===== src/rtl/fdiv_seq_if.sv =====
// Operand/result handshake bundle for the sequential FP divider.
// The master drives operands; the slave (the divider) returns the strobed result.
interface fdiv_seq_if;
    logic        in_valid;
    logic        in_ready;
    logic [31:0] x1;
    logic [31:0] x2;
    logic        out_valid;
    logic [31:0] y;
    logic        ovf;
    logic        unf;
    logic        dz;

    modport master (
        output in_valid, x1, x2,
        input  in_ready, out_valid, y, ovf, unf, dz
    );
    modport slave (
        input  in_valid, x1, x2,
        output in_ready, out_valid, y, ovf, unf, dz
    );
endinterface


===== src/rtl/fdiv_seq.sv =====
// Sequential single-precision divider y = x1/x2: radix-2 restoring, one quotient bit per cycle.
// Define FDIV_EARLY_SPECIAL_EN to let zero-operand operations skip the iteration.
module fdiv_seq #(
    parameter int QBITS = 26
) (
    input  logic    clk,
    input  logic    rstn,
    fdiv_seq_if.slave bus
);
    typedef enum logic [1:0] {IDLE, DIV, ROUND} state_t;

    state_t             state, state_nx;
    logic               accept;
    logic [4:0]         cnt;
    logic [24:0]        rem;
    logic [23:0]        m2_r;
    logic [QBITS-1:0]   q;
    logic               sgn, z1, z2;
    logic signed [9:0]  ep;

    // operand unpack; exponent 0 means zero, so the hidden bit is simply e!=0
    logic [7:0]        e1, e2;
    logic [23:0]       m1_in, m2_in;
    logic signed [9:0] ep_in;
    assign e1    = bus.x1[30:23];
    assign e2    = bus.x2[30:23];
    assign m1_in = {(e1 != 8'd0), bus.x1[22:0]};
    assign m2_in = {(e2 != 8'd0), bus.x2[22:0]};
    assign ep_in = $signed({2'b00, e1}) - $signed({2'b00, e2}) + 10'sd127;

    always_comb begin
        state_nx = state;
        accept   = 1'b0;
        case (state)
            IDLE: if (bus.in_valid) begin
                accept   = 1'b1;
`ifdef FDIV_EARLY_SPECIAL_EN
                if ((e1 == 8'd0) || (e2 == 8'd0)) state_nx = ROUND;
                else                              state_nx = DIV;
`else
                state_nx = DIV;
`endif
            end
            DIV:     if (cnt == 5'd0) state_nx = ROUND;
            ROUND:   state_nx = IDLE;
            default: state_nx = IDLE;
        endcase
    end

    assign bus.in_ready = (state == IDLE);

    // restoring step: remainder stays below 2*m2, so 25 bits suffice
    logic        ge;
    logic [24:0] rem_sub, rem_nx;
    assign ge      = (rem >= {1'b0, m2_r});
    assign rem_sub = ge ? (rem - {1'b0, m2_r}) : rem;
    assign rem_nx  = rem_sub << 1;

    // normalize on q[QBITS-1], round half-up on guard
    logic [22:0]       mant_raw;
    logic              guard;
    logic signed [9:0] e_pre, e_fin;
    logic [23:0]       mant_sum;
    logic [31:0]       res_y;
    logic              res_ovf, res_unf, res_dz;

    always_comb begin
        if (q[QBITS-1]) begin
            mant_raw = q[QBITS-2:2];
            guard    = q[1];
            e_pre    = ep;
        end else begin
            mant_raw = q[QBITS-3:1];
            guard    = q[0];
            e_pre    = ep - 10'sd1;
        end
        mant_sum = {1'b0, mant_raw} + {23'd0, guard};
        e_fin    = mant_sum[23] ? (e_pre + 10'sd1) : e_pre;

        res_ovf = 1'b0;
        res_unf = 1'b0;
        res_dz  = 1'b0;
        if (z1) begin
            res_y = 32'd0;
        end else if (z2) begin
            res_dz = 1'b1;
            res_y  = {sgn, 8'hFF, 23'd0};
        end else if (e_fin >= 10'sd255) begin
            res_ovf = 1'b1;
            res_y   = {sgn, 8'hFF, 23'd0};
        end else if (e_fin <= 10'sd0) begin
            res_unf = 1'b1;
            res_y   = {sgn, 31'd0};
        end else begin
            res_y = {sgn, e_fin[7:0], mant_sum[22:0]};
        end
    end

    always_ff @(posedge clk or negedge rstn) begin
        if (!rstn) begin
            state         <= IDLE;
            cnt           <= 5'd0;
            rem           <= 25'd0;
            m2_r          <= 24'd0;
            q             <= '0;
            sgn           <= 1'b0;
            z1            <= 1'b0;
            z2            <= 1'b0;
            ep            <= 10'sd0;
            bus.out_valid <= 1'b0;
            bus.y         <= 32'd0;
            bus.ovf       <= 1'b0;
            bus.unf       <= 1'b0;
            bus.dz        <= 1'b0;
        end else begin
            state         <= state_nx;
            bus.out_valid <= 1'b0;
            if (accept) begin
                rem     <= {1'b0, m1_in};
                m2_r    <= m2_in;
                q       <= '0;
                cnt     <= 5'(QBITS - 1);
                sgn     <= bus.x1[31] ^ bus.x2[31];
                z1      <= (e1 == 8'd0);
                z2      <= (e2 == 8'd0);
                ep      <= ep_in;
                bus.ovf <= 1'b0;
                bus.unf <= 1'b0;
                bus.dz  <= 1'b0;
            end
            if (state == DIV) begin
                rem <= rem_nx;
                q   <= {q[QBITS-2:0], ge};
                cnt <= cnt - 5'd1;
            end
            if (state == ROUND) begin
                bus.y         <= res_y;
                bus.ovf       <= res_ovf;
                bus.unf       <= res_unf;
                bus.dz        <= res_dz;
                bus.out_valid <= 1'b1;
            end
        end
    end
endmodule


===== src/flat_wrapper.sv =====
// flat-port wrapper written by rule: the top's interface ports become plain ports
module fdiv_seq_flat 
#(
    parameter int QBITS = 26
)
  (clk, rstn, bus_in_valid, bus_x1, bus_x2, bus_in_ready, bus_out_valid, bus_y, bus_ovf, bus_unf, bus_dz);
  fdiv_seq_if bus_i ();
  input  logic clk;
  input  logic rstn;
  input wire logic [$bits(bus_i.in_valid)-1:0] bus_in_valid;
  input wire logic [$bits(bus_i.x1)-1:0] bus_x1;
  input wire logic [$bits(bus_i.x2)-1:0] bus_x2;
  output wire logic [$bits(bus_i.in_ready)-1:0] bus_in_ready;
  output wire logic [$bits(bus_i.out_valid)-1:0] bus_out_valid;
  output wire logic [$bits(bus_i.y)-1:0] bus_y;
  output wire logic [$bits(bus_i.ovf)-1:0] bus_ovf;
  output wire logic [$bits(bus_i.unf)-1:0] bus_unf;
  output wire logic [$bits(bus_i.dz)-1:0] bus_dz;
  assign bus_i.in_valid = bus_in_valid;
  assign bus_i.x1 = bus_x1;
  assign bus_i.x2 = bus_x2;
  assign bus_in_ready = bus_i.in_ready;
  assign bus_out_valid = bus_i.out_valid;
  assign bus_y = bus_i.y;
  assign bus_ovf = bus_i.ovf;
  assign bus_unf = bus_i.unf;
  assign bus_dz = bus_i.dz;
  fdiv_seq #(.QBITS(QBITS)) u_core (.clk(clk), .rstn(rstn), .bus(bus_i));
endmodule

===== config.mk =====
export PLATFORM = ihp-sg13g2
export DESIGN_NAME = fdiv_seq_flat
export DESIGN_NICKNAME = d
export VERILOG_FILES = /design/src/rtl/fdiv_seq_if.sv /design/src/rtl/fdiv_seq.sv /design/src/flat_wrapper.sv
export SDC_FILE = /design/constraint.sdc
export NUM_CORES = 1
export LEC_CHECK = 0
export ABC_AREA = 1
export BUFFER_PORTS_ARGS = -buffer_cell sg13g2_buf_2
export CORE_MARGIN = 17
export CORE_UTILIZATION = 55
export CTS_BUF_LIST = sg13g2_buf_16
export CTS_CLUSTER_DIAMETER = 80
export DETAILED_ROUTE_END_ITERATION = 10
export PLACE_DENSITY_LB_ADDON = 0.05
export SLEW_MARGIN = 20
export SYNTH_ARGS = -nofsm -noshare
export SYNTH_HDL_FRONTEND = slang
export SYNTH_SLANG_ARGS = --single-unit

===== constraint.sdc =====
create_clock -name clk -period 3.1 [get_ports clk]
set_input_delay 0 -clock clk [delete_from_list [all_inputs] [get_ports clk]]
set_output_delay 0 -clock clk [all_outputs]
set_load 0.005 [all_outputs]

==> reports/summary.log, run 1 <==
[cells_and_area] Antenna Cells 0
[grt] global-route usage over all layers 0.0996
[timing] pins over their fanout limit 1
[clock_tree] number of sinks handled by clock tree synthesis 131
[detailed_routing] via count of the routed design 7793
[setup_path] critical path data required time 3260 ps
[setup_path] Worst Reg-to-Reg Cells 33
[floorplanning] IO Count 104
[grt] via count of the first global-routing pass 7813
[timing] unrepaired setup endpoints after global routing true
[cells_and_area] final cell count without fillers 1392
[detailed_routing] final antenna-violating net count 0
[grt] largest net degree at the start of global routing 17
[pwr] power per unit of standard cell area 511 nW/um^2
[grt] antenna violations before repair 0
[placed_design] final estimated routing congestion in global placement 0.496
[grt] global-route wire length before repair 47300 um
[setup_path] slowest stage delay, CP 190 ps
[outcome] status finished, violations left
[floorplanning] Die W 198 um
[clock_tree] clk slew on worst S/H paths 20 ps
[setup_path] standard cell with the maximum stage delay on the critical path sg13g2_dfrbpq_2
[placed_design] standard cell area after detailed placement 15900 sq um
[setup_path] critical path start-end classification register to register
[placed_design] Post-Place Cells 1258
[pwr] total power draw 9.94 mW
[detailed_routing] top sig layer Metal5
[timing] post-layout worst setup margin 68.7 ps
[cells_and_area] most frequent cells in the layout sg13g2_nand2_1 (234), sg13g2_inv_1 (146), sg13g2_dfrbpq_1 (130)
[yosys] netlist area before placement 14800 sq um
[detailed_routing] TritonRoute pass-1 iters 5
[yosys] flops & latches, synth 131
[cells_and_area] fraction of layout instances using a drive strength above 1 0.170
[detailed_routing] post-detailed-route wirelength per cell 21.0 um
[floorplanning] Core Region 26000 sq um
[clock_tree] number of levels the H-tree was split into 5
[detailed_routing] wire length on Metal2 16000 um
[placed_design] setup slack after placement -39.4 ps
[cells_and_area] Final Core Density 0.749
[clock_tree] root buffer cell sg13g2_buf_16
[timing] final critical-path required period 3030 ps
[timing] final count of hold timing violations 0
[timing] setup total negative slack 0 ps
[cells_and_area] post-synthesis to final-layout area growth 31.3%
[timing] fraction of the cycle the final worst path needs 0.978
[timing] actual transition at the worst max-transition pin 328 ps
[floorplanning] height of the chip 198 um
[worst_hold_path] count of cells along the worst hold path 4
[cells_and_area] most common cell after layout, fill and taps aside sg13g2_nand2_1
[placed_design] HPWL after detailed placement 21300 um
[yosys] post-synthesis average cell area 13.3 sq um
[yosys] sequential fraction of the synthesis area 0.433
[detailed_routing] Final Routed Wirelength 29200 um
[yosys] count of cell types in the netlist 29
[floorplanning] standard-cell rows 42
[yosys] top flip-flop cell by instance count after synthesis sg13g2_dfrbpq_1
[setup_path] startpoint type of the worst setup path register
[floorplanning] initial core utilization 0.570
[detailed_routing] residual DRC count 0
[setup_path] WP data arrival 3190 ps
[placed_design] number of buffers added on ports 103
[pwr] worst-case vdd ir drop 14.7 mV
[detailed_routing] Metal3 WL post-DR 12600 um
[timing] Rel. slew slack 0.869
[cells_and_area] Final Net Count 1458
[outcome] violations in the final reports max-fanout violations
[clock_tree] total CTS buffers 49
[detailed_routing] amount of wire on Metal4 after detailed routing 669 um
[timing] highest achievable clock rate 0.330 GHz
[yosys] number of nets produced by synthesis 1180
[pwr] Lkg Pwr 569 nW
[clock_tree] CTS tree done
[clock_tree] deepest clock path buffer count 3
[detailed_routing] DRT iter0 DRCs 424
[detailed_routing] average via count per standard cell 5.60
[timing] Final Max Tran Viols 0
[timing] setup violators final 0
[timing] worst slack on hold paths 62.2 ps
[clock_tree] clock latency reported for the late side of the worst-skew pair 280 ps
[yosys] Yosys warnings 1
[setup_path] worst-path maximum fanout 6
[yosys] number of cells produced by synthesis 1113
[cells_and_area] final design area excluding fillers 19500 sq um
[job] # Max-Cap Violations 0
[setup_path] Setup crit end kind register
[floorplanning] number of tap instances 0
[worst_hold_path] path category of the worst min-delay check input port to register
[grt] GRT overflow 0
[timing] worst clock skew 8.04 ps
[floorplanning] die area 39300 sq um
[critical path: cells and delay by family, from the launching register on]
family / cells / cell delay (ps)
compound gates: 1 / 80
flops: 1 / 190
xor+xnor: 1 / 170
simple gates: 28 / 2200
buf+inv: 3 / 250
[cell type report]
cell class                      count  area [sq um]
Multi-Input combinational cell    794          7180
Fill cell                        1175          6530
Sequential cell                   131          6420
Timing Repair Buffer              271          2840
Clock buffer                       49          2220
Inverter                          144           786
Clock inverter                      3          16.3
[cells by family after synthesis]
kind of cell / after synthesis / synth area share
compound gates: 194 / 0.122
xor+xnor: 52 / 0.0509
buf+inv: 188 / 0.0867
flops: 131 / 0.433
mux: 11 / 0.0135
simple gates: 537 / 0.294
[synthesized netlist by cell type, types with 4 or more instances]
cell	n	share of area
sg13g2_a21o_1	5	0.0043
sg13g2_xor2_1	8	0.0078
sg13g2_nor3_1	30	0.018
sg13g2_buf_2	6	0.0037
sg13g2_nor2_2	12	0.0088
sg13g2_nor2_1	95	0.047
sg13g2_and2_1	8	0.0049
sg13g2_mux2_1	11	0.013
sg13g2_nor4_1	4	0.0029
sg13g2_dfrbpq_1	131	0.43
sg13g2_a21oi_1	62	0.038
sg13g2_o21ai_1	117	0.072
sg13g2_nand3_1	56	0.034
sg13g2_nand2_1	250	0.12
sg13g2_nor2b_1	24	0.015
sg13g2_buf_1	33	0.016
sg13g2_nand2_2	31	0.023
sg13g2_buf_16	4	0.012
sg13g2_nand2b_1	20	0.012
sg13g2_a22oi_1	7	0.0051
sg13g2_xnor2_1	44	0.043
sg13g2_inv_1	143	0.053
[flip-flops by register name (all words and copies together) (netlist names), 2 cells and up]
signal / cells
u_core.m2_r: 24
u_core.state: 2
u_core.cnt: 5
u_core.rem: 25
u_core.q: 26
u_core.ep: 10
u_core.bus.y: 32
[repair_timing]
action,CTS,global route
hold endpoints to repair,51,0
pin swaps,2,28
setup buffers,4,23
hold buffers,55,0
endpoints found under the setup margin,29,50
gates resized for setup,4,46
[power breakdown]
| group | internal [mW] | switching, mW |
|---|---|---|
| Sequential | 3.18 | 0.256 |
| Clock | 2.29 | 0.749 |
| Combinational | 1.45 | 2.01 |
| Total | 6.92 | 3.02 |
[routing by layer]
metal / track usage / vias to the layer above
Metal1: - / 4206
Metal2: 0.250 / 3456
Metal3: 0.158 / 129
Metal4: 0.000450 / 2
Metal5: 0 / -
[worst paths after layout]
| path | start | end | slack [ps] |
|---|---|---|---|
| max | u_core.q[25]$_DFFE_PN0P_ | u_core.bus.y[10]$_DFFE_PN0P_ | 70 |
| min | bus_in_valid | u_core.ep[9]$_DFFE_PN0P_ | 60 |
| max reg2reg | u_core.q[25]$_DFFE_PN0P_ | u_core.bus.y[10]$_DFFE_PN0P_ | 70 |
| min reg2reg | u_core.bus.y[26]$_DFFE_PN0P_ | u_core.bus.y[26]$_DFFE_PN0P_ | 290 |
| max in group asynchronous | rstn | u_core.bus.y[19]$_DFFE_PN0P_ | 1850 |
| min in group asynchronous | rstn | u_core.q[9]$_DFFE_PN0P_ | 360 |
Note: power is estimated with default switching activity, not from simulation.
==> run 2: changes to the inputs <==
Settings changed: CORE_UTILIZATION 55 to 35.
==> reports/summary.log, run 2 (synthesis results as in run 1) <==
[cells_and_area] Final Net Count 1469
[pwr] worst-case vdd ir drop 24.6 mV
[clock_tree] clk slew on worst S/H paths 20 ps
[pwr] total power draw 9.91 mW
[floorplanning] number of tap instances 0
[timing] final critical-path required period 3160 ps
[clock_tree] clock latency reported for the late side of the worst-skew pair 290 ps
[placed_design] number of buffers added on ports 103
[cells_and_area] area taken by flip-flops and latches 6420 sq um
[detailed_routing] amount of wire on Metal4 after detailed routing 269 um
[placed_design] final estimated routing congestion in global placement 0.479
[floorplanning] standard-cell rows 53
[clock_tree] number of levels the H-tree was split into 5
[timing] Rel. slew slack 0.867
[outcome] status finished, violations left
[clock_tree] number of sinks handled by clock tree synthesis 131
[cells_and_area] register name with the most flops u_core.bus.y
[setup_path] critical path data required time 3270 ps
[detailed_routing] via count of the routed design 7648
[cells_and_area] registers with the most flip-flops u_core.bus.y (32), u_core.q (26), u_core.rem (25)
[worst_hold_path] startpoint of the most critical hold path bus_x1[27]
[detailed_routing] Final Routed Wirelength 31500 um
[detailed_routing] Metal3 WL post-DR 14300 um
[detailed_routing] wire length on Metal2 16900 um
[setup_path] worst-path maximum fanout 7
[clock_tree] deepest clock path buffer count 3
[cells_and_area] fill cell instance count of the final layout 2510
[cells_and_area] post-synthesis to final-layout area growth 31.3%
[floorplanning] die area 57500 sq um
[placed_design] setup slack after placement -26.6 ps
[detailed_routing] final antenna-violating net count 0
[timing] post-layout worst setup margin -56.2 ps
[floorplanning] height of the chip 240 um
[setup_path] worst flop-to-flop path startpoint u_core.q[25]$_DFFE_PN0P_
[cells_and_area] footprint of the multi-input gates 7130 sq um
[setup_path] Setup crit end kind register
[setup_path] Most common cell on crit path sg13g2_buf_1
[setup_path] critical path start-end classification register to register
[cells_and_area] Largest register FFs 32
[timing] actual transition at the worst max-transition pin 334 ps
[cells_and_area] most common cell after layout, fill and taps aside sg13g2_nand2_1
[grt] global-route usage over all layers 0.0728
[setup_path] startpoint type of the worst setup path register
[timing] highest achievable clock rate 0.317 GHz
[worst_hold_path] path category of the worst min-delay check input port to register
[setup_path] WP data arrival 3320 ps
[detailed_routing] post-detailed-route wirelength per cell 22.4 um
[setup_path] standard cell with the maximum stage delay on the critical path sg13g2_dfrbpq_2
[grt] antenna violations before repair 0
[cells_and_area] fraction of layout instances using a drive strength above 1 0.159
[outcome] violations in the final reports max-fanout violations, negative setup slack
[grt] via count of the first global-routing pass 8089
[clock_tree] CTS tree done
[floorplanning] IO Count 104
[floorplanning] initial core utilization 0.360
[timing] pins over their fanout limit 1
[cells_and_area] most frequent cells in the layout sg13g2_nand2_1 (246), sg13g2_inv_1 (145), sg13g2_dfrbpq_1 (130)
[timing] Final Max Tran Viols 0
[cells_and_area] Antenna Cells 0
[timing] unrepaired setup endpoints after global routing true
[timing] worst clock skew 3.72 ps
[floorplanning] Core Region 41200 sq um
[detailed_routing] average via count per standard cell 5.45
[timing] fraction of the cycle the final worst path needs 1.02
[timing] setup violators final 1
[setup_path] top cell family by delay on the critical path buffers and inverters
[grt] global-route wire length before repair 49700 um
[clock_tree] root buffer cell sg13g2_buf_16
[detailed_routing] TritonRoute pass-1 iters 4
[setup_path] Buffers & Inverters on Critical Path 26
[job] # Max-Cap Violations 0
[setup_path] slowest stage delay, CP 220 ps
[grt] GRT overflow 0
[detailed_routing] residual DRC count 0
[clock_tree] total CTS buffers 49
[timing] final count of hold timing violations 0
[setup_path] worst setup path startpoint u_core.q[25]$_DFFE_PN0P_
[grt] largest net degree at the start of global routing 17
[floorplanning] Die W 240 um
[pwr] power per unit of standard cell area 509 nW/um^2
[placed_design] HPWL after detailed placement 24000 um
[detailed_routing] DRT iter0 DRCs 261
[pwr] Lkg Pwr 1490 nW
run 2: worst reg2reg max path, delay by kind of cell (launching register included):
kind | cells | stage delay [ps]
flops | 1 | 220
buf+inv | 26 | 1800
simple gates | 13 | 1020
run 2: timing repair:
item	4_1_cts	5_1_grt
hold buffers	52	0
setup buffers	0	42
setup endpoints to repair	17	57
hold endpoints to repair	52	0
pin swaps	0	20
gates resized for setup	3	28
run 2: metrics by stage:
stage,cell area [sq um],TNS (ps),util,instances,hold WS [ps]
after floorplan,14800,0,-,1113,97.0
after global placement,15900,0,0.386,1257,177
after detailed placement,15900,-172,0.386,1257,180
after CTS,19000,0,0.461,1361,9.69
after global routing,19500,-3840,0.473,1403,19.5
final,19500,-56.2,0.473,1403,35.5
run 2: final timing paths:
kind | cells past startpoint | to | slack [ps]
worst max-delay path | 39 | u_core.bus.y[7]$_DFFE_PN0P_ | -60
worst min-delay path | 4 | u_core.z1$_DFFE_PN0P_ | 40
worst max register to register | 39 | u_core.bus.y[7]$_DFFE_PN0P_ | -60
worst min register to register | 2 | u_core.q[22]$_DFFE_PN0P_ | 290
max in group asynchronous | 5 | u_core.rem[16]$_DFFE_PN0P_ | 1970
min in group asynchronous | 2 | u_core.q[7]$_DFFE_PN0P_ | 300
run 2: report_power, final:
group | total [mW] | internal, mW | switching (mW)
Sequential | 3.44 | 3.18 | 0.253
Clock | 3.06 | 2.29 | 0.775
Combinational | 3.40 | 1.43 | 1.97
Total | 9.91 | 6.90 | 3.00
run 2: layout make-up:
type | count | area share
Multi-Input combinational cell | 794 | 0.367
Sequential cell | 131 | 0.330
Clock buffer | 49 | 0.114
Inverter | 144 | 0.0405
Clock inverter | 3 | 0.000839
Timing Repair Buffer | 282 | 0.148
run 2: metal layers:
metal	global-route usage	share of wire	up-vias
Metal1	-	-	4217
Metal2	0.173	0.54	3376
Metal3	0.123	0.45	55
Metal4	0.000454	0.0085	0
Metal5	0	0	-
